$ cat src/rtl/serial_word_tx_if.sv
// Parallel-load / 3-wire serial link bundle for serial_word_tx.
// master drives start/data_in and observes the link; slave is the transmitter.
interface serial_word_tx_if #(
  parameter int WIDTH = 24
);
  logic             start;
  logic [WIDTH-1:0] data_in;
  logic             busy;
  logic             done;
  logic             cs_n;
  logic             sclk;
  logic             sdata;

  modport master (
    output start, data_in,
    input  busy, done, cs_n, sclk, sdata
  );

  modport slave (
    input  start, data_in,
    output busy, done, cs_n, sclk, sdata
  );
endinterface

$ cat src/rtl/serial_word_tx.sv
// Snapshot-and-shift transmitter: loads one word on start and clocks it out on cs_n/sclk/sdata.
// Bit order is MSB first unless SERIAL_TX_LSB_FIRST_EN is defined (then LSB first).
module serial_word_tx #(
  parameter int WIDTH   = 24,
  parameter int CLK_DIV = 4
) (
  input  logic             clk,
  input  logic             reset,
  serial_word_tx_if.slave  tx_if
);

  localparam int BIT_W = $clog2(WIDTH);
  localparam int DIV_W = (CLK_DIV > 1) ? $clog2(CLK_DIV) : 1;

  typedef enum logic [1:0] {
    IDLE   = 2'd0,
    SHIFT  = 2'd1,
    FINISH = 2'd2
  } state_e;

  state_e             state_q, state_d;
  logic [WIDTH-1:0]   shift_q, shift_d;
  logic [BIT_W-1:0]   bit_cnt_q, bit_cnt_d;
  logic [DIV_W-1:0]   div_cnt_q, div_cnt_d;
  logic               cs_n_q, cs_n_d;
  logic               sclk_q, sclk_d;
  logic               sdata_q, sdata_d;
  logic               busy_q, busy_d;
  logic               done_q, done_d;

  logic               div_wrap;
  logic               first_bit;
  logic               next_bit;
  logic [WIDTH-1:0]   shift_next;

  assign div_wrap = (div_cnt_q == DIV_W'(CLK_DIV - 1));

`ifdef SERIAL_TX_LSB_FIRST_EN
  assign first_bit  = tx_if.data_in[0];
  assign next_bit   = shift_q[1];
  assign shift_next = shift_q >> 1;
`else
  assign first_bit  = tx_if.data_in[WIDTH-1];
  assign next_bit   = shift_q[WIDTH-2];
  assign shift_next = shift_q << 1;
`endif

  // All state and every output are registered here; reset aborts any frame.
  always_ff @(posedge clk or posedge reset) begin
    if (reset) begin
      state_q   <= IDLE;
      shift_q   <= '0;
      bit_cnt_q <= '0;
      div_cnt_q <= '0;
      cs_n_q    <= 1'b1;
      sclk_q    <= 1'b0;
      sdata_q   <= 1'b0;
      busy_q    <= 1'b0;
      done_q    <= 1'b0;
    end else begin
      state_q   <= state_d;
      shift_q   <= shift_d;
      bit_cnt_q <= bit_cnt_d;
      div_cnt_q <= div_cnt_d;
      cs_n_q    <= cs_n_d;
      sclk_q    <= sclk_d;
      sdata_q   <= sdata_d;
      busy_q    <= busy_d;
      done_q    <= done_d;
    end
  end

  always_comb begin
    state_d = state_q;
    case (state_q)
      IDLE:    if (tx_if.start) state_d = SHIFT;
      SHIFT:   if (div_wrap && sclk_q && (bit_cnt_q == '0)) state_d = FINISH;
      FINISH:  state_d = IDLE;
      default: state_d = IDLE;
    endcase
  end

  always_comb begin
    shift_d   = shift_q;
    bit_cnt_d = bit_cnt_q;
    div_cnt_d = div_cnt_q;
    cs_n_d    = cs_n_q;
    sclk_d    = sclk_q;
    sdata_d   = sdata_q;
    busy_d    = busy_q;
    done_d    = 1'b0;
    case (state_q)
      IDLE: begin
        if (tx_if.start) begin
          shift_d   = tx_if.data_in;
          sdata_d   = first_bit;
          cs_n_d    = 1'b0;
          busy_d    = 1'b1;
          bit_cnt_d = BIT_W'(WIDTH - 1);
          div_cnt_d = '0;
        end
      end
      SHIFT: begin
        if (div_wrap) begin
          div_cnt_d = '0;
          sclk_d    = ~sclk_q;
          // Data only moves on the falling toggle so it is stable across each rise.
          if (sclk_q && (bit_cnt_q != '0)) begin
            shift_d   = shift_next;
            sdata_d   = next_bit;
            bit_cnt_d = bit_cnt_q - BIT_W'(1);
          end
        end else begin
          div_cnt_d = div_cnt_q + DIV_W'(1);
        end
      end
      FINISH: begin
        cs_n_d  = 1'b1;
        busy_d  = 1'b0;
        sdata_d = 1'b0;
        done_d  = 1'b1;
      end
      default: ;
    endcase
  end

  assign tx_if.busy  = busy_q;
  assign tx_if.done  = done_q;
  assign tx_if.cs_n  = cs_n_q;
  assign tx_if.sclk  = sclk_q;
  assign tx_if.sdata = sdata_q;

endmodule

$ cat src/flat_wrapper.sv
// flat-port wrapper written by rule: the top's interface ports become plain ports
module serial_word_tx_flat 
#(
  parameter int WIDTH   = 24,
  parameter int CLK_DIV = 4
)
  (clk, reset, tx_if_start, tx_if_data_in, tx_if_busy, tx_if_done, tx_if_cs_n, tx_if_sclk, tx_if_sdata);
  serial_word_tx_if #(.WIDTH(WIDTH)) tx_if_i ();
  input  logic clk;
  input  logic reset;
  input wire logic [$bits(tx_if_i.start)-1:0] tx_if_start;
  input wire logic [$bits(tx_if_i.data_in)-1:0] tx_if_data_in;
  output wire logic [$bits(tx_if_i.busy)-1:0] tx_if_busy;
  output wire logic [$bits(tx_if_i.done)-1:0] tx_if_done;
  output wire logic [$bits(tx_if_i.cs_n)-1:0] tx_if_cs_n;
  output wire logic [$bits(tx_if_i.sclk)-1:0] tx_if_sclk;
  output wire logic [$bits(tx_if_i.sdata)-1:0] tx_if_sdata;
  assign tx_if_i.start = tx_if_start;
  assign tx_if_i.data_in = tx_if_data_in;
  assign tx_if_busy = tx_if_i.busy;
  assign tx_if_done = tx_if_i.done;
  assign tx_if_cs_n = tx_if_i.cs_n;
  assign tx_if_sclk = tx_if_i.sclk;
  assign tx_if_sdata = tx_if_i.sdata;
  serial_word_tx #(.WIDTH(WIDTH), .CLK_DIV(CLK_DIV)) u_core (.clk(clk), .reset(reset), .tx_if(tx_if_i));
endmodule
$ cat config.mk
export PLATFORM = ihp-sg13g2
export DESIGN_NAME = serial_word_tx_flat
export DESIGN_NICKNAME = d
export VERILOG_FILES = /design/src/rtl/serial_word_tx_if.sv /design/src/rtl/serial_word_tx.sv /design/src/flat_wrapper.sv
export SDC_FILE = /design/constraint.sdc
export NUM_CORES = 1
export LEC_CHECK = 0
export BUFFER_PORTS_ARGS = -buffer_cell sg13g2_buf_4
export CAP_MARGIN = 20
export CORE_ASPECT_RATIO = 1.75
export CORE_MARGIN = 20
export CORE_UTILIZATION = 30
export DETAILED_ROUTE_END_ITERATION = 8
export RECOVER_POWER = 50
export SLEW_MARGIN = 20
export SYNTH_ARGS = -nofsm -noshare
export SYNTH_HDL_FRONTEND = slang
export SYNTH_SLANG_ARGS = --single-unit
$ cat constraint.sdc
create_clock -name clk -period 1.2 [get_ports clk]
set_input_delay 0.18 -clock clk [delete_from_list [all_inputs] [get_ports clk]]
set_output_delay 0.18 -clock clk [all_outputs]
set_load 0.02 [all_outputs]
; Word level (Yosys, flattened, before mapping)
; Index checks and enable logic that the tools add are counted.
[classes]
add_sub_neg = 2
n_mul = 0
div_mod_pow = 0
n_lt_le_gt_ge = 0
n_eq_ne = 7
shift = 0
mux = 23
n_bitwise = 1
n_reduce_logical = 15
[op_table]
columns = operator, count
row1 = two-way mux 23 bit, 3
row2 = one-hot mux 23 bit (2 select lines), 1
row3 = two-way mux 5 bit, 3
row4 = one-hot mux 5 bit (2 select lines), 1
row5 = two-way mux 2 bit, 4
row6 = one-hot mux 2 bit (2 select lines), 2
row7 = AND reduction 2 bit, 4
row8 = AND reduction 4 bit, 2
row9 = two-way mux 1 bit, 6
row10 = inequality test 2 x 1 -> 1 bit (second input constant), 3
row11 = zero test 5 bit, 1
row12 = nonzero test 5 bit, 1
row13 = subtractor 5 x 1 -> 5 bit (second input constant), 1
row14 = == test 2 bit (second input constant), 2
row15 = one-hot mux 1 bit (2 select lines), 2
row16 = nonzero test 2 bit, 2
row17 = logical AND 1 bit, 3
row18 = one-hot mux 1 bit (3 select lines), 1
row19 = nonzero test 3 bit, 1
row20 = adder 2 x 1 -> 2 bit (second input constant), 1
row21 = == test 2 x 1 -> 1 bit (second input constant), 1
row22 = zero test 2 bit, 1
row23 = inequality test 2 bit (second input constant), 1
row24 = NOT 1 bit, 1
[word_totals]
reg_bits = 37
latch_bits = 0
ramBits = 0
mem_bits_ro = 0
inputBits = 27
output_inout_bits = 5
elab_cells = 57
n_memories = 0

; Depth between registers and ports, before layout
[logic_depth]
word_depth = 5
ltp_mapped = 7
depth_no_buf = 4

; Worst setup path after synthesis
; No wires, ideal clock.
[synth_timing]
kind = register to register
start = register u_core.sclk_q, in the netlist u_core.tx_if.sclk
end = register u_core.bit_cnt_q[1]
setup_ps = 138
arrival_time_ps = 941
t_required_ps = 1062
setup_slack_ps = 120
path_stages_with_launch = 7
n_path_buf = 2
synth_period_minus_slack_ps = 1080
path_cell_list = dfrbpq_1 > nand4_1 > nor2_2 > a22oi_1 > buf_8 > buf_16 > a221oi_1
[synth_via]
elab_chain_len = 3
[synth_lines]
columns = item, line_no
row1 = start: declaration, serial_word_tx.sv:26  ; logic sclk_q, sclk_d;
row2 = start signal: assignment, serial_word_tx.sv:66  ; sclk_q <= sclk_d;
row3 = logical AND 1 bit, serial_word_tx.sv:108  ; if (sclk_q && (bit_cnt_q != '0)) begin
row4 = inequality test 2 x 1 -> 1 bit (no source line), --
row5 = AND reduction 4 bit (no source line), --
row6 = end signal: assignment, serial_word_tx.sv:63  ; bit_cnt_q <= bit_cnt_d;
row7 = end: declaration, serial_word_tx.sv:23  ; logic [BIT_W-1:0] bit_cnt_q, bit_cnt_d;
; No other way between the ends.
; A chain may end at the register's enable or synchronous reset.

; Worst setup path after layout
[layout_timing]
start = register u_core.bit_cnt_q[1]
end = register u_core.shift_q[21]
[layout_via]
elab_chain_len = 4
[layout_lines]
columns = item, line_no
row1 = nonzero test 5 bit, serial_word_tx.sv:108
row2 = logical AND 1 bit, serial_word_tx.sv:108
row3 = inequality test 2 x 1 -> 1 bit (no source line), --
row4 = AND reduction 4 bit (no source line), --
row5 = end signal: assignment, serial_word_tx.sv:62  ; shift_q <= shift_d;
row6 = end: declaration, serial_word_tx.sv:22  ; logic [WIDTH-1:0] shift_q, shift_d;
; No other way between the ends.

==> results_dict.tcl <==
set metrics [dict create \
    status "complete, no violations" \
    cts_tree "done" \
    grt_overflow_total 0 \
    drc 0 \
    clock_skew_ps 5.15 \
    die_w_um 120 \
    rsz0062_at_grt "false" \
    utilization 0.372 \
    ant_nets 0 \
    grt_pass1_wl_mm 8.94 \
    cts_buffer_depth 2 \
    vdd_drop_max_uv 5900 \
    endpoint_kind "flop" \
    critPathMaxStageDelay_ps 200 \
    cp_max_fo 4 \
    pre_cts_slack_ps -17.1 \
    wl_metal4_um 11 \
    finalSetupTns_ps 0 \
    slew_viol_final 0 \
    synth_seq_area_share 0.544 \
    cp.arrival_ps 1230 \
    mostFrequentLayoutCell "mux2_1" \
    finalHoldViolCount 0 \
    core_area_um2 10800 \
    portBuffers 31 \
    cp-startpoint "u_core.bit_cnt_q[1]" \
    maxCapViolCount 0 \
    max_freq_mhz 886 \
    synth_cell_types 24 \
    finalCritPeriodShare 0.940 \
    path_buf_inv 2 \
    placementRows 36 \
    max-slew-margin-rel 0.909 \
    dp.cells 198 \
    netlist_area_um2 3330 \
    htree_levels 3 \
    syn_avg_cell_area_um2 23.0 \
    drt_iter0_drc 52 \
    syn-instance-count 145 \
    fin_cells 212 \
    setup_slack_ps 71.6 \
    place_hpwl_mm 4.64 \
    grt_max_degree 9 \
    n_tap_cell 0 \
    cts_buffers 9 \
    synth-seq-cells 37 \
    route.metal3.wl_mm 2.12 \
    crit_slowest_cell "dfrbpq_1" \
    cts_hold_buf 0 \
    io_pins 32 \
    start_kind "flop" \
    start_util 0.309 \
    worst_slew_pin_slew_ps 229 \
    power_w 0.00437 \
    min-delay-start "tx_if_start" \
    avgRoutedWirePerCell_um 27.0 \
    global_route.usage.total 0.0398 \
    antenna_cells 0 \
    final_layout_size_suffix_gt1_frac 0.208 \
    fp.dieH_um 179 \
    top_layer "Metal4" \
    cellPowerDensity_nw_per_um2 1090 \
    drt_pass1_iterations 4 \
    wl_metal2_mm 3.59 \
    clk_pin_slew_ps 40 \
    viasPerCell 5.66 \
    final_cell_mix "mux2_1, buf_4, dfrbpq_1" \
    cp_top_family "simple AND/OR/NAND/NOR gates" \
    p_leak_nw 446 \
    antenna_found_initial 0 \
    clock-sinks 37 \
    ys_warn_count 1 \
    die_area_um2 21500 \
    hp-class "in -> reg" \
    fill_cells 678 \
    area_growth_pct 20.2 \
    gp_congestion 0.481 \
    worstPathCellList "nor4_2 > nand2b_2 > a22oi_1 > buf_2 > buf_1 > mux2_1" \
    cts_resized 0 \
    fin_nets 238 \
    num_vias 1199 \
    syn-num-nets 172 \
    grt_pass1_vias 1350 \
    worstPathRequired_ps 1300 \
    root_buffer "buf_4" \
    timing.rr.start "u_core.bit_cnt_q[1]" \
    finalSetupViolations 0 \
    min_period_ps 1130 \
    clkLatencyLatePin_ps 220 \
    drv_fanout 0 \
    wirelength_mm 5.73 \
    crit_type "reg -> reg" \
]
synth_stat cells:
library cell / number / area (um^2)
nand2b_2: 1 / 14.5
nor4_2: 1 / 21.8
buf_16: 2 / 90.7
a21oi_1: 4 / 36.3
a221oi_1: 1 / 14.5
nand2b_1: 1 / 9.07
a21o_1: 2 / 25.4
inv_1: 7 / 38.1
a22oi_1: 3 / 32.5
buf_1: 3 / 21.8
nand4_1: 2 / 21.8
mux2_1: 49 / 889
and2_1: 1 / 9.07
o21ai_1: 8 / 72.6
nor2_1: 12 / 87.1
or2_1: 1 / 9.07
nor2b_1: 3 / 27.2
xnor2_1: 1 / 14.5
nand3_1: 1 / 9.07
nand2_1: 1 / 7.26
nor2_2: 1 / 10.9
and3_1: 1 / 12.7
dfrbpq_1: 37 / 1810
buf_8: 2 / 47.2
tightest hold or removal path, stage by stage:
cell     delay [ps]
buf_4            60
a21oi_1          70
a21oi_1          30
cells by family (layout without fill, tap and decap cells):
group           Yosys count  after routing  synth area share
mux                      49             49             0.267
flops                    37             37             0.544
simple gates             26             26            0.0718
compound gates           18             18            0.0544
buf+inv                  14             81            0.0593
xor+xnor                  1              1           0.00435
repair_timing:
item                                    4_1_cts  5_1_grt
pin swaps                                     1        1
endpoints found under the setup margin       11        1
setup buffers                                 2        0
where the power goes:
part           internal (W)  switching [W]
Combinational      0.000820       0.000502
Clock              0.000282       0.000274
Sequential          0.00233       0.000154
stage by stage:
| stage | cell area, um^2 | hold slack (ps) |
|---|---|---|
| final | 4010 | 164 |
| after CTS | 4020 | 154 |
| after floorplan | 3330 | 282 |
| after detailed placement | 3860 | 305 |
| after global routing | 4010 | 153 |
| after global placement | 3860 | 295 |
sequential cells by signal (all words and copies together) (netlist names), 2 cells and up:
signal / cells
u_core.bit_cnt_q: 5
u_core.div_cnt_q: 2
u_core.shift_q: 23
u_core.state_q: 2
routing by layer:
metal,GRT usage,up-vias
Metal1,-,674
Metal2,0.113,521
Metal3,0.0544,4
Metal4,0,0
Metal5,0,-
worst paths after layout:
path                                             to  slack (ps)  cells past startpoint
worst min-delay path            u_core.bit_cnt_q[4]         160                      3
min in group asynchronous         u_core.state_q[0]         450                      2
worst max-delay path             u_core.shift_q[21]          70                      6
worst min register to register    u_core.tx_if.cs_n         310                      2
worst max register to register   u_core.shift_q[21]          70                      6
max in group asynchronous         u_core.shift_q[7]         460                      3
final cells by class:
cell class	count	area [um^2]	share of cell area
Clock buffer	9	131	0.0326
Sequential cell	37	1810	0.452
Multi-Input combinational cell	94	1320	0.330
Clock inverter	3	16.3	0.00407
Inverter	7	38.1	0.00950
Timing Repair Buffer	62	688	0.171
Note: power is estimated with default switching activity, not from simulation.
